[src/rtl/signed_count_scheduler.sv]
// signed_count_scheduler
// Shares one signed up-counter between two requesters. A round-robin
// pointer breaks ties. The granted requester's start/limit are captured on
// the grant edge. The counter then steps once per clock until it reaches the
// captured limit. Completion is flagged with a one-cycle done pulse.
module signed_count_scheduler #(
  parameter int WIDTH = 4
) (
  input  logic                    C,
  input  logic                    CLR,
  input  logic                    req0,
  input  logic signed [WIDTH-1:0] start0,
  input  logic signed [WIDTH-1:0] lim0,
  input  logic                    req1,
  input  logic signed [WIDTH-1:0] start1,
  input  logic signed [WIDTH-1:0] lim1,
  output logic                    gnt0,
  output logic                    gnt1,
  output logic                    busy,
  output logic                    done,
  output logic signed [WIDTH-1:0] Q
);

  typedef enum logic [1:0] {
    IDLE  = 2'd0,
    COUNT = 2'd1,
    DONE  = 2'd2
  } state_t;

  localparam logic [WIDTH-1:0] STEP = WIDTH'(1);

  state_t r_state;
  state_t w_state_next;

  logic signed [WIDTH-1:0] r_q;
  logic signed [WIDTH-1:0] r_lim;
  logic                    r_gnt0;
  logic                    r_gnt1;
  logic                    r_done;
  logic                    r_pri;

  logic signed [WIDTH-1:0] w_q_next;
  logic signed [WIDTH-1:0] w_lim_next;
  logic                    w_gnt0_next;
  logic                    w_gnt1_next;
  logic                    w_done_next;
  logic                    w_pri_next;

  logic w_any_req;
  logic w_sel;
  logic w_owner_req;
  logic w_at_lim;

  // Winner: the sole requester, or the pointer's favourite when both ask.
  assign w_any_req   = req0 | req1;
  assign w_sel       = (req0 & req1) ? r_pri : req1;
  // Request line of whoever currently owns the counter.
  assign w_owner_req = r_gnt1 ? req1 : req0;
  assign w_at_lim    = (r_q == r_lim);

  // State register, cleared asynchronously.
  always_ff @(posedge C or posedge CLR) begin
    if (CLR) begin
      r_state <= IDLE;
    end else begin
      r_state <= w_state_next;
    end
  end

  // Next-state logic; an owner dropping its request beats reaching the limit.
  always_comb begin
    w_state_next = r_state;
    case (r_state)
      IDLE:    if (w_any_req) w_state_next = COUNT;
      COUNT: begin
        if (!w_owner_req)  w_state_next = IDLE;
        else if (w_at_lim) w_state_next = DONE;
      end
      DONE:    w_state_next = IDLE;
      default: w_state_next = IDLE;
    endcase
  end

  // Next values of grant, counter, limit, pointer and done for each state.
  always_comb begin
    w_q_next    = r_q;
    w_lim_next  = r_lim;
    w_gnt0_next = r_gnt0;
    w_gnt1_next = r_gnt1;
    w_done_next = 1'b0;
    w_pri_next  = r_pri;
    case (r_state)
      IDLE: begin
        if (w_any_req) begin
          w_gnt0_next = ~w_sel;
          w_gnt1_next = w_sel;
          w_q_next    = w_sel ? start1 : start0;
          w_lim_next  = w_sel ? lim1 : lim0;
        end
      end
      COUNT: begin
        if (!w_owner_req) begin
          // Abort: release the counter, hold Q, favour the other side next.
          w_gnt0_next = 1'b0;
          w_gnt1_next = 1'b0;
          w_pri_next  = ~r_gnt1;
        end else if (w_at_lim) begin
          w_done_next = 1'b1;
        end else begin
          w_q_next = r_q + STEP;
        end
      end
      DONE: begin
        w_gnt0_next = 1'b0;
        w_gnt1_next = 1'b0;
        w_pri_next  = ~r_gnt1;
      end
      default: begin
        w_gnt0_next = 1'b0;
        w_gnt1_next = 1'b0;
      end
    endcase
  end

  // Datapath and registered outputs, cleared asynchronously.
  always_ff @(posedge C or posedge CLR) begin
    if (CLR) begin
      r_q    <= '0;
      r_lim  <= '0;
      r_gnt0 <= 1'b0;
      r_gnt1 <= 1'b0;
      r_done <= 1'b0;
      r_pri  <= 1'b0;
    end else begin
      r_q    <= w_q_next;
      r_lim  <= w_lim_next;
      r_gnt0 <= w_gnt0_next;
      r_gnt1 <= w_gnt1_next;
      r_done <= w_done_next;
      r_pri  <= w_pri_next;
    end
  end

  assign gnt0 = r_gnt0;
  assign gnt1 = r_gnt1;
  assign done = r_done;
  assign Q    = r_q;
  assign busy = (r_state != IDLE);

endmodule

[config.mk]
export PLATFORM = asap7
export DESIGN_NAME = signed_count_scheduler
export DESIGN_NICKNAME = d
export VERILOG_FILES = /design/src/rtl/signed_count_scheduler.sv
export SDC_FILE = /design/constraint.sdc
export NUM_CORES = 1
export LEC_CHECK = 0
export ABC_AREA = 1
export BUFFER_PORTS_ARGS = -buffer_cell BUFx4_ASAP7_75t_R
export CAP_MARGIN = 20
export CORE_ASPECT_RATIO = 0.7
export CORE_MARGIN = 1.5
export CORE_UTILIZATION = 54
export CORNER = WC
export CTS_CLUSTER_DIAMETER = 8
export DETAILED_ROUTE_END_ITERATION = 16
export MAX_ROUTING_LAYER = M5
export PLACE_DENSITY_LB_ADDON = 0.15
export SLEW_MARGIN = 20
export SYNTH_ARGS = -nofsm -noshare
export SYNTH_HDL_FRONTEND = slang
export SYNTH_SLANG_ARGS = --single-unit
[constraint.sdc]
# times in ps, capacitances in fF
create_clock -name C -period 410 [get_ports C]
set_clock_uncertainty 5 [all_clocks]
set_input_delay 20.5 -clock C [delete_from_list [all_inputs] [get_ports C]]
set_output_delay 20.5 -clock C [all_outputs]
set_load 2 [all_outputs]
==> results of run 1 <==
kinds of logic after synthesis:
logic type,count (synthesis)
other cells,1
compound gates,34
simple gates,42
buf+inv,24
xor+xnor,4
flops,14
metrics by stage:
stage,util,power (µW)
floorplan,-,193
global route,0.760,266
finish,0.760,256
detailed placement,0.735,233
global placement,0.735,228
CTS,0.760,256
layer usage:
layer | vias up | track usage | share of wire
M7 | - | - | 0
M6 | 0 | - | 0
M5 | 0 | 0.0264 | 0.046
M4 | 17 | 0.0175 | 0.077
M3 | 58 | 0.119 | 0.48
M2 | 633 | 0.133 | 0.39
M1 | 470 | - | -
synth_stat cells, types with 2 or more instances:
master       instances
AOI211x1             2
NAND3x1              4
INVx1               19
AOI21x1             14
NAND2x1             20
NOR2x1               9
OAI21x1             11
XNOR2x2              3
AO21x1               6
AND2x2               5
DFFASRHQNx1         14
INVx2                2
power by group through the flow:
| stage | Sequential (µW) | Combinational [µW] | Clock (µW) |
|---|---|---|---|
| CTS | 64.8 | 168 | 23.3 |
| finish | 65.1 | 168 | 23.1 |
| floorplan | 66.7 | 126 | 0 |
| global placement | 64.9 | 163 | 0 |
| detailed placement | 65.6 | 167 | 0 |
| global route | 65.8 | 176 | 24.9 |
state kept, by name, summed over array words and instances (netlist names):
name     cells
gnt0         1
r_pri        1
r_lim        4
done         1
r_state      2
Q            4
gnt1         1
cell type report:
cell class                 instances  area, µm²  area share
multi-input combinational         80       8.69       0.419
sequential                        14       5.31       0.256
timing repair buffer              41       3.85       0.186
inverter                          21      0.948      0.0457
tap                               32      0.933      0.0450
tie                               14      0.612      0.0295
clock buffer                       4      0.394      0.0190
worst max path at each step:
stage	to	cells past startpoint
after CTS	Q[3]	6
after global placement	Q[2]	6
after detailed placement	Q[2]	6
after global routing	Q[2]	6
after floorplan	r_lim[0]	7
final	Q[3]	6
worst max-delay path: stages (launching register included):
cell	delay, ps
DFFASRHQNx1	125
NAND2x1	40
NOR2x1	32
INVx1	59
BUFx6f	50
NAND3x1	19
NAND2x1	24
==> metrics, run 1 <==
Placed Cells 198; Antenna Nets Post-Route 0; CP Capture Type flop; wire length per cell 1.58 µm; Async S/R FF share, synth 1.00; antenna cells 0; PD cells 12,400 nW/µm²; total CTS buffers 3; worst skew pair latency 65 ps; Clock Sinks 14; Netlist cell types 22; # setup viols final 0; Hold Violations, Final 0; share of cells above drive strength 1 0.322; Setup Crit Path Kind reg -> reg; placed instance area 20.0 µm²; grt ovf 0; largest family of logic cells by synthesized area simple AND/OR/NAND/NOR gates; vias in the first global route 1,207; H-tree Lvls 1; Routed WL 325 µm; Synth-to-Final Area Change 35.6%; synth top area cells DFFASRHQNx1, NAND2x1, AOI21x1; DRC violations left 0; compound-cell area share of the yosys netlist 0.256; io pins 28; Post-Layout Cell Count 206; Static Leakage 0.194 µW; number of port buffers 27; arrival time worst endpoint 414 ps; dpl ws 35.4 ps; Worst EP required 443 ps; clock buffer depth 2; Worst slew margin 0.416; Core ar. 27.3 µm²; routed wl M3 157 µm; reg2reg setup slack 29 ps; DR vias 1,178; Synthesis Warnings 1; clock share of power 0.090; Total Nets Final 195; Die Ht 7.45 µm; sequential power share 0.254; max-cap violations 0; Synth top area share 0.347; sw frac 0.462; post-synthesis cell count 119; max-slew violation count 0; Tcrit/Tclk final 0.929; combinational power share 0.655; Avg Cell Area, Syn 0.129 µm²; Cell Area, Synth 15.3 µm²; setup ws final 29.1 ps; xor and xnor area share after synthesis 0.0429; clock slew at reported path FFs 42 ps; DIE AREA 69.8 µm²; commonest cells after routing, fill and taps aside BUFx4, NAND2x1, INVx1; worst r2r dst Q[3]; outcome complete, no violations; cell taking the most area after synthesis DFFASRHQNx1; leading cell type in the layout, fill and taps excluded BUFx4; final setup TNS 0 ps; Routed M4 length 25 µm; reg-to-reg critical path startpoint r_state[0]; sequential-to-total area share from yosys stat 0.347; Peak Freq 2630 MHz; post-DR vias/cell 5.72; M2 wire length 127 µm; Hold Path Class in -> async; r2r worst-path depth 6; top_reg_cell synth DFFASRHQNx1; worst hold slack 1.68 ps; CTS tree done; Crit. Startpoint r_state[0]; largest net degree at the start of global routing 15; RSZ-0062 raised after global routing false; # Post-CTS Setup Buffers 0; final non-filler cell area 20.7 µm²; crit-path max FO 8; worst-margin pin slew 187 ps; GRT Util Overall 0.0790; net switching power 118 µW; min Tclk post-route 381 ps; CP Launch Type flop; internal power 138 µW; Max VDD drop 2.62 mV; hold_buf cts 4; FF+latch count, synth 14; Site Rows 16; gpl congestion 0.510; Adder-Cell Fraction of Synth Area 0; drt pass-1 iters 2; initial drt markers 14; FILL cells 135; Simple-Gate Fraction of Synth Area 0.269; root buf cell BUFx2; Initial Util 0.560; Detailed Place HPWL 270 µm; Post-CTS Resized 0; chip width 9.36 µm; wire length of the first global-routing pass 542 µm
(Power assumes the default switching activity.)
==> run 2: changes to the inputs <==
Settings changed: BUFFER_PORTS_ARGS -buffer_cell BUFx4_ASAP7_75t_R to unset, CORE_UTILIZATION 54 to 60, DONT_BUFFER_PORTS set to 1, REMOVE_ABC_BUFFERS set to 1, TNS_END_PERCENT set to 10.
==> run 2 against run 1 <==
Maximum frequency fell by 1.3%; wire length is 5.2% lower; clock power shrank 3%; first-iteration DRC count grew 36%; core utilization increased by 4.8 points; register-to-register slack got worse by 5 ps; largest cell class unchanged; largest power group unchanged; critical path depth grew 2; via count rose by 1.8%; non-clock buffer count decreased by 3; sequential cell count is the same; cell area decreased by 5.4%; total power shrank 4.1%.
==> metrics, run 2 (synthesis results as in run 1) <==
outcome complete, no violations; # Post-CTS Setup Buffers 0 (unchanged); initial drt markers 19 (+5); io pins 28 (unchanged); largest net degree at the start of global routing 15 (unchanged); Die Ht 7.22 µm (-3.1%); overall power 246 µW (-4.1%); Antenna Nets Post-Route 0 (unchanged); total CTS buffers 3 (unchanged); Total Nets Final 192 (-1.5%); number of port buffers 0 (-100%); reg-to-reg critical path startpoint r_state[0]; Initial Util 0.630 (+0.0697); DIE AREA 65.3 µm² (-6.4%); antenna cells 0 (unchanged); RSZ-0062 raised after global routing false; commonest cells after routing, fill and taps aside BUFx2, NAND2x1, INVx1; Synth-to-Final Area Change 28.2%; Worst slew margin 0.701 (+0.285); Hold Violations, Final 0 (unchanged); gpl congestion 0.518 (+1.5%); drt pass-1 iters 2 (unchanged); FILL cells 117 (-13%); crit-path max FO 5 (-3); chip width 9.03 µm (-3.5%); DRC violations left 0 (unchanged); post-DR vias/cell 5.97 (+4.3%); wire length of the first global-routing pass 515 µm (-5.0%); CTS tree done; register area 5.31 µm² (unchanged); Max VDD drop 2.89 mV (+10%); H-tree Lvls 1 (unchanged); clock slew at reported path FFs 40 ps (-2 ps); min Tclk post-route 386 ps (+5.07 ps); # setup viols final 0 (unchanged); vias in the first global route 1,149 (-4.8%); share of cells above drive strength 1 0.316 (-0.00605); grt ovf 0 (unchanged); final setup TNS 0 ps (unchanged); footprint of the multi-input gates 8.69 µm² (unchanged); Routed WL 308 µm (-5.2%); hold_sp start1[3]; leading cell type in the layout, fill and taps excluded BUFx2; arrival time worst endpoint 416 ps (+2 ps); wire length per cell 1.53 µm (-2.9%); Placed Cells 170 (-14%); Clock Sinks 14 (unchanged); DR vias 1,199 (+1.8%); max-cap violations 0 (unchanged); placed instance area 17.2 µm² (-14%); PD cells 12,500 nW/µm² (+1.4%); Detailed Place HPWL 240 µm (-11%); final non-filler cell area 19.6 µm² (-5.4%); clock buffer depth 2 (unchanged); GRT Util Overall 0.0820 (+0.00295); Site Rows 15 (-1); Worst EP required 440 ps (-3 ps); Setup Crit Path Kind reg -> reg; Peak Freq 2590 MHz (-1.3%); Core ar. 24.3 µm² (-11%); CP Launch Type flop; Post-Layout Cell Count 201 (-2.4%); worst-margin pin slew 95.8 ps (-91.2 ps); Static Leakage 0.168 µW (-13%); Crit. Startpoint r_state[0]; root buf cell BUFx2; CP Capture Type flop; max-slew violation count 0 (unchanged); worst hold slack 6.11 ps (+4.43 ps); Tcrit/Tclk final 0.941 (+0.0124); worst skew pair latency 63 ps (about the same); Hold Path Class in -> reg
run 2: worst paths after layout:
kind | endpoint | slack, ps | depth (start not counted)
max | Q[2] | 24 | 8
min | Q[3] | 6 | 6
max reg2reg | Q[2] | 24 | 8
min reg2reg | gnt0 | 77 | 1
max in group asynchronous | Q[3] | 352 | 4
min in group asynchronous | r_state[1] | 14 | 4
run 2: repair_timing:
item,CTS,global route
resized for setup,0,1
hold endpoints to repair,23,0
hold buffers,27,0
endpoints found under the setup margin,0,4
run 2: cell type report:
| cell class | count | share of cell area |
|---|---|---|
| Inverter | 21 | 0.0491 |
| Tie cell | 14 | 0.0312 |
| Clock buffer | 4 | 0.0201 |
| Multi-Input combinational cell | 80 | 0.443 |
| Tap cell | 30 | 0.0446 |
| Timing Repair Buffer | 38 | 0.141 |
| Sequential cell | 14 | 0.271 |
run 2: routing by layer:
layer / up-vias / part of all wire / wire [µm] / global-route usage
M1: 465 / - / - / -
M3: 91 / 0.43 / 131 / 0.112
M2: 623 / 0.39 / 120 / 0.146
M5: 0 / 0.068 / 21 / 0.0265
M4: 20 / 0.11 / 35 / 0.0250
M6: 0 / 0 / 0 / -
M7: - / 0 / 0 / -
run 2: metrics by stage:
step / worst slack (ps) / utilization
detailed placement: 34.3 / 0.710
floorplan: -17.2 / -
finish: 24.0 / 0.808
global route: 10.5 / 0.808
global placement: 40.1 / 0.710
CTS: 14.5 / 0.807
run 2: where the power goes:
| part | internal, µW | total (µW) | switching [µW] | leakage [µW] |
|---|---|---|---|---|
| Sequential | 51.6 | 65.1 | 13.5 | 0.0326 |
| Combinational | 66.0 | 158 | 92.0 | 0.129 |
| Clock | 12.2 | 22.5 | 10.2 | 0.00613 |
| Total | 130 | 246 | 116 | 0.168 |
run 2: worst max-delay path: stages (launching register included):
cell and delay (ps):
DFFASRHQNx1 123, INVx2 28, NAND2x2 26, AOI21x1 27
BUFx2 33, NOR2x1 16, AOI21x1 51, NAND2x1 27
NAND2x1 20
==> run 3: changes to the inputs <==
Settings changed: SETUP_SLACK_MARGIN set to 50.0.
==> run 3 against run 2 <==
The run now ends with hold timing unresolved; via count up 1.9%; combinational power up 3%; wire length up 3.9%; clock power about the same; sequential share of layout area down 0.34 points; global-route usage up 0.16 points; setup slack better by 33 ps; final cell count up 1.5%; maximum frequency up 9.4%; hold slack worse by 7.6 ps; critical endpoint is now Q[0].
==> metrics, run 3 (synthesis results as in run 1) <==
CP Launch Type flop; Worst slew margin 0.691 (-0.00942); total CTS buffers 3 (unchanged); grt ovf 0 (unchanged); net switching power 117 µW (+0.83%); sw frac 0.470 (-0.000839); CTS tree done; RSZ-0062 raised after global routing true; Placed Cells 170 (unchanged); min Tclk post-route 353 ps (-33.2 ps); Worst EP required 442 ps (about the same); GRT Util Overall 0.0836 (+0.00162); Clock Sinks 14 (unchanged); root buf cell BUFx2; DR vias 1,222 (+1.9%); leading cell type in the layout, fill and taps excluded BUFx2; largest net degree at the start of global routing 15 (unchanged); share of cells above drive strength 1 0.328 (+0.0118); chip width 9.03 µm (unchanged); Hold Path Class in -> reg; crit-path max cell delay 97 ps (-26 ps); placed instance area 17.2 µm² (unchanged); Post-Layout Cell Count 204 (+1.5%); gpl congestion 0.518 (unchanged); failing checks hold timing; clock share of power 0.092 (about the same); Antenna Nets Post-Route 0 (unchanged); Die Ht 7.22 µm (unchanged); # setup viols final 0 (unchanged); Routed M4 length 35 µm (unchanged); CP Capture Type flop; sequential power share 0.256 (-0.009); arrival time worst endpoint 384 ps (-32 ps); DRC violations left 0 (unchanged); routed wl M3 140 µm (+6.9%); worst hold slack -1.50 ps (-7.61 ps); Hold Violations, Final 1 (+1); Site Rows 15 (unchanged); crit-path max FO 5 (unchanged); internal power 131 µW (+1.2%); combinational power share 0.652 (+0.009); Synth-to-Final Area Change 29.8%; worst skew pair latency 64 ps (about the same); Core ar. 24.3 µm² (unchanged); initial drt markers 17 (-2); Initial Util 0.630 (unchanged); Core Util, Final 0.818 (+0.0102); Most common cell on crit path NAND2x1; outcome finished with violations; CP Cell Sequence XNOR2x2 > NAND2x1 > NOR2x1 > AOI21x1 > NAND2x1 > NAND2x1; DIE AREA 65.3 µm² (unchanged); antenna cells 0 (unchanged); worst-margin pin slew 98.8 ps (+3.02 ps); final non-filler cell area 19.9 µm² (+1.3%); io pins 28 (unchanged); Detailed Place HPWL 240 µm (unchanged); commonest cells after routing, fill and taps aside BUFx2, NAND2x1, INVx1; Tcrit/Tclk final 0.861 (-0.0809); PD cells 12,500 nW/µm² (-0.25%); wire length of the first global-routing pass 524 µm (+1.7%); CP max stage cell DFFASRHQNx1; post-DR vias/cell 5.99 (+0.42%); H-tree Lvls 1 (unchanged); Setup Crit Path Kind reg -> reg; Static Leakage 0.170 µW (+1.5%); clock slew at reported path FFs 40 ps (about the same); M2 wire length 123 µm (+2.5%); number of port buffers 0 (unchanged); Routed WL 320 µm (+3.9%); Peak Freq 2830 MHz (+9.4%); Total Nets Final 195 (+1.6%); wire length per cell 1.57 µm (+2.4%); vias in the first global route 1,167 (+1.6%); max-cap violations 0 (unchanged); clock buffer depth 2 (unchanged); drt pass-1 iters 2 (unchanged); max-slew violation count 0 (unchanged); Max VDD drop 2.86 mV (-0.98%)
==> run 3: cell types whose count changed in the layout (fill, tap and decap cells not counted) <==
cell	previous run	this run
BUFx2	41	42
BUFx3	0	2
==> run 3: routing by layer <==
| metal | up-vias | share of wire | global-route usage |
|---|---|---|---|
| M1 | 470 | - | - |
| M2 | 646 | 0.38 | 0.147 |
| M3 | 86 | 0.44 | 0.118 |
| M4 | 20 | 0.11 | 0.0237 |
| M5 | 0 | 0.066 | 0.0258 |
| M6 | 0 | 0 | - |
| M7 | - | 0 | - |
==> run 3: what timing repair did <==
item | in CTS | in global routing
endpoints found under the setup margin | 9 | 9
setup buffers | 3 | 4
endpoints found under the hold margin | 22 | 0
hold buffers | 23 | 0
resized for setup | 2 | 1
pin swaps | 1 | 6
==> run 3: power by group through the flow <==
| stage | combinational, µW | clock (µW) | sequential, µW |
|---|---|---|---|
| after global placement | 145 | 0 | 65.6 |
| after detailed placement | 147 | 0 | 66.0 |
| after floorplan | 120 | 0 | 68.9 |
| final | 162 | 22.8 | 63.6 |
| after global routing | 170 | 24.1 | 64.6 |
| after CTS | 154 | 22.9 | 64.7 |
==> run 3: path summary, 6_finish.rpt <==
kind	from	end	slack, ps	cells past startpoint
max in group asynchronous	CLR	Q[3]	351	4
max reg2reg	r_lim[2]	Q[0]	57	6
min reg2reg	gnt0	gnt0	77	1
min	start1[3]	Q[3]	-2	6
min in group asynchronous	CLR	r_state[1]	15	4
max	r_lim[2]	Q[0]	57	6
==> run 3: stage by stage <==
step / TNS [ps] / worst slack, ps / power, µW / hold slack [ps]
final: 0 / 57.2 / 248 / -1.50
after global routing: 0 / 47.2 / 258 / 0.998
after CTS: 0 / 48.1 / 241 / 0.825
after detailed placement: 0 / 34.3 / 213 / 24.0
after global placement: 0 / 40.1 / 210 / 24.0
after floorplan: -67.8 / -17.2 / 188 / 23.1
==> run 3: final cells by class <==
cell class	count	area (µm²)
Timing Repair Buffer	41	3.02
Fill cell	113	4.42
Inverter	21	0.962
Sequential cell	14	5.31
Multi-Input combinational cell	80	8.69
Tie cell	14	0.612
Clock buffer	4	0.394
Tap cell	30	0.875
==> run 3: worst max-delay path, delay by kind of cell (launching register included) <==
kind / cells / cell delay, ps
DFF: 1 / 97
xor gates and xnor gates: 1 / 61
and+or+nand+nor: 4 / 111
AOI/OAI and AO/OA: 1 / 51
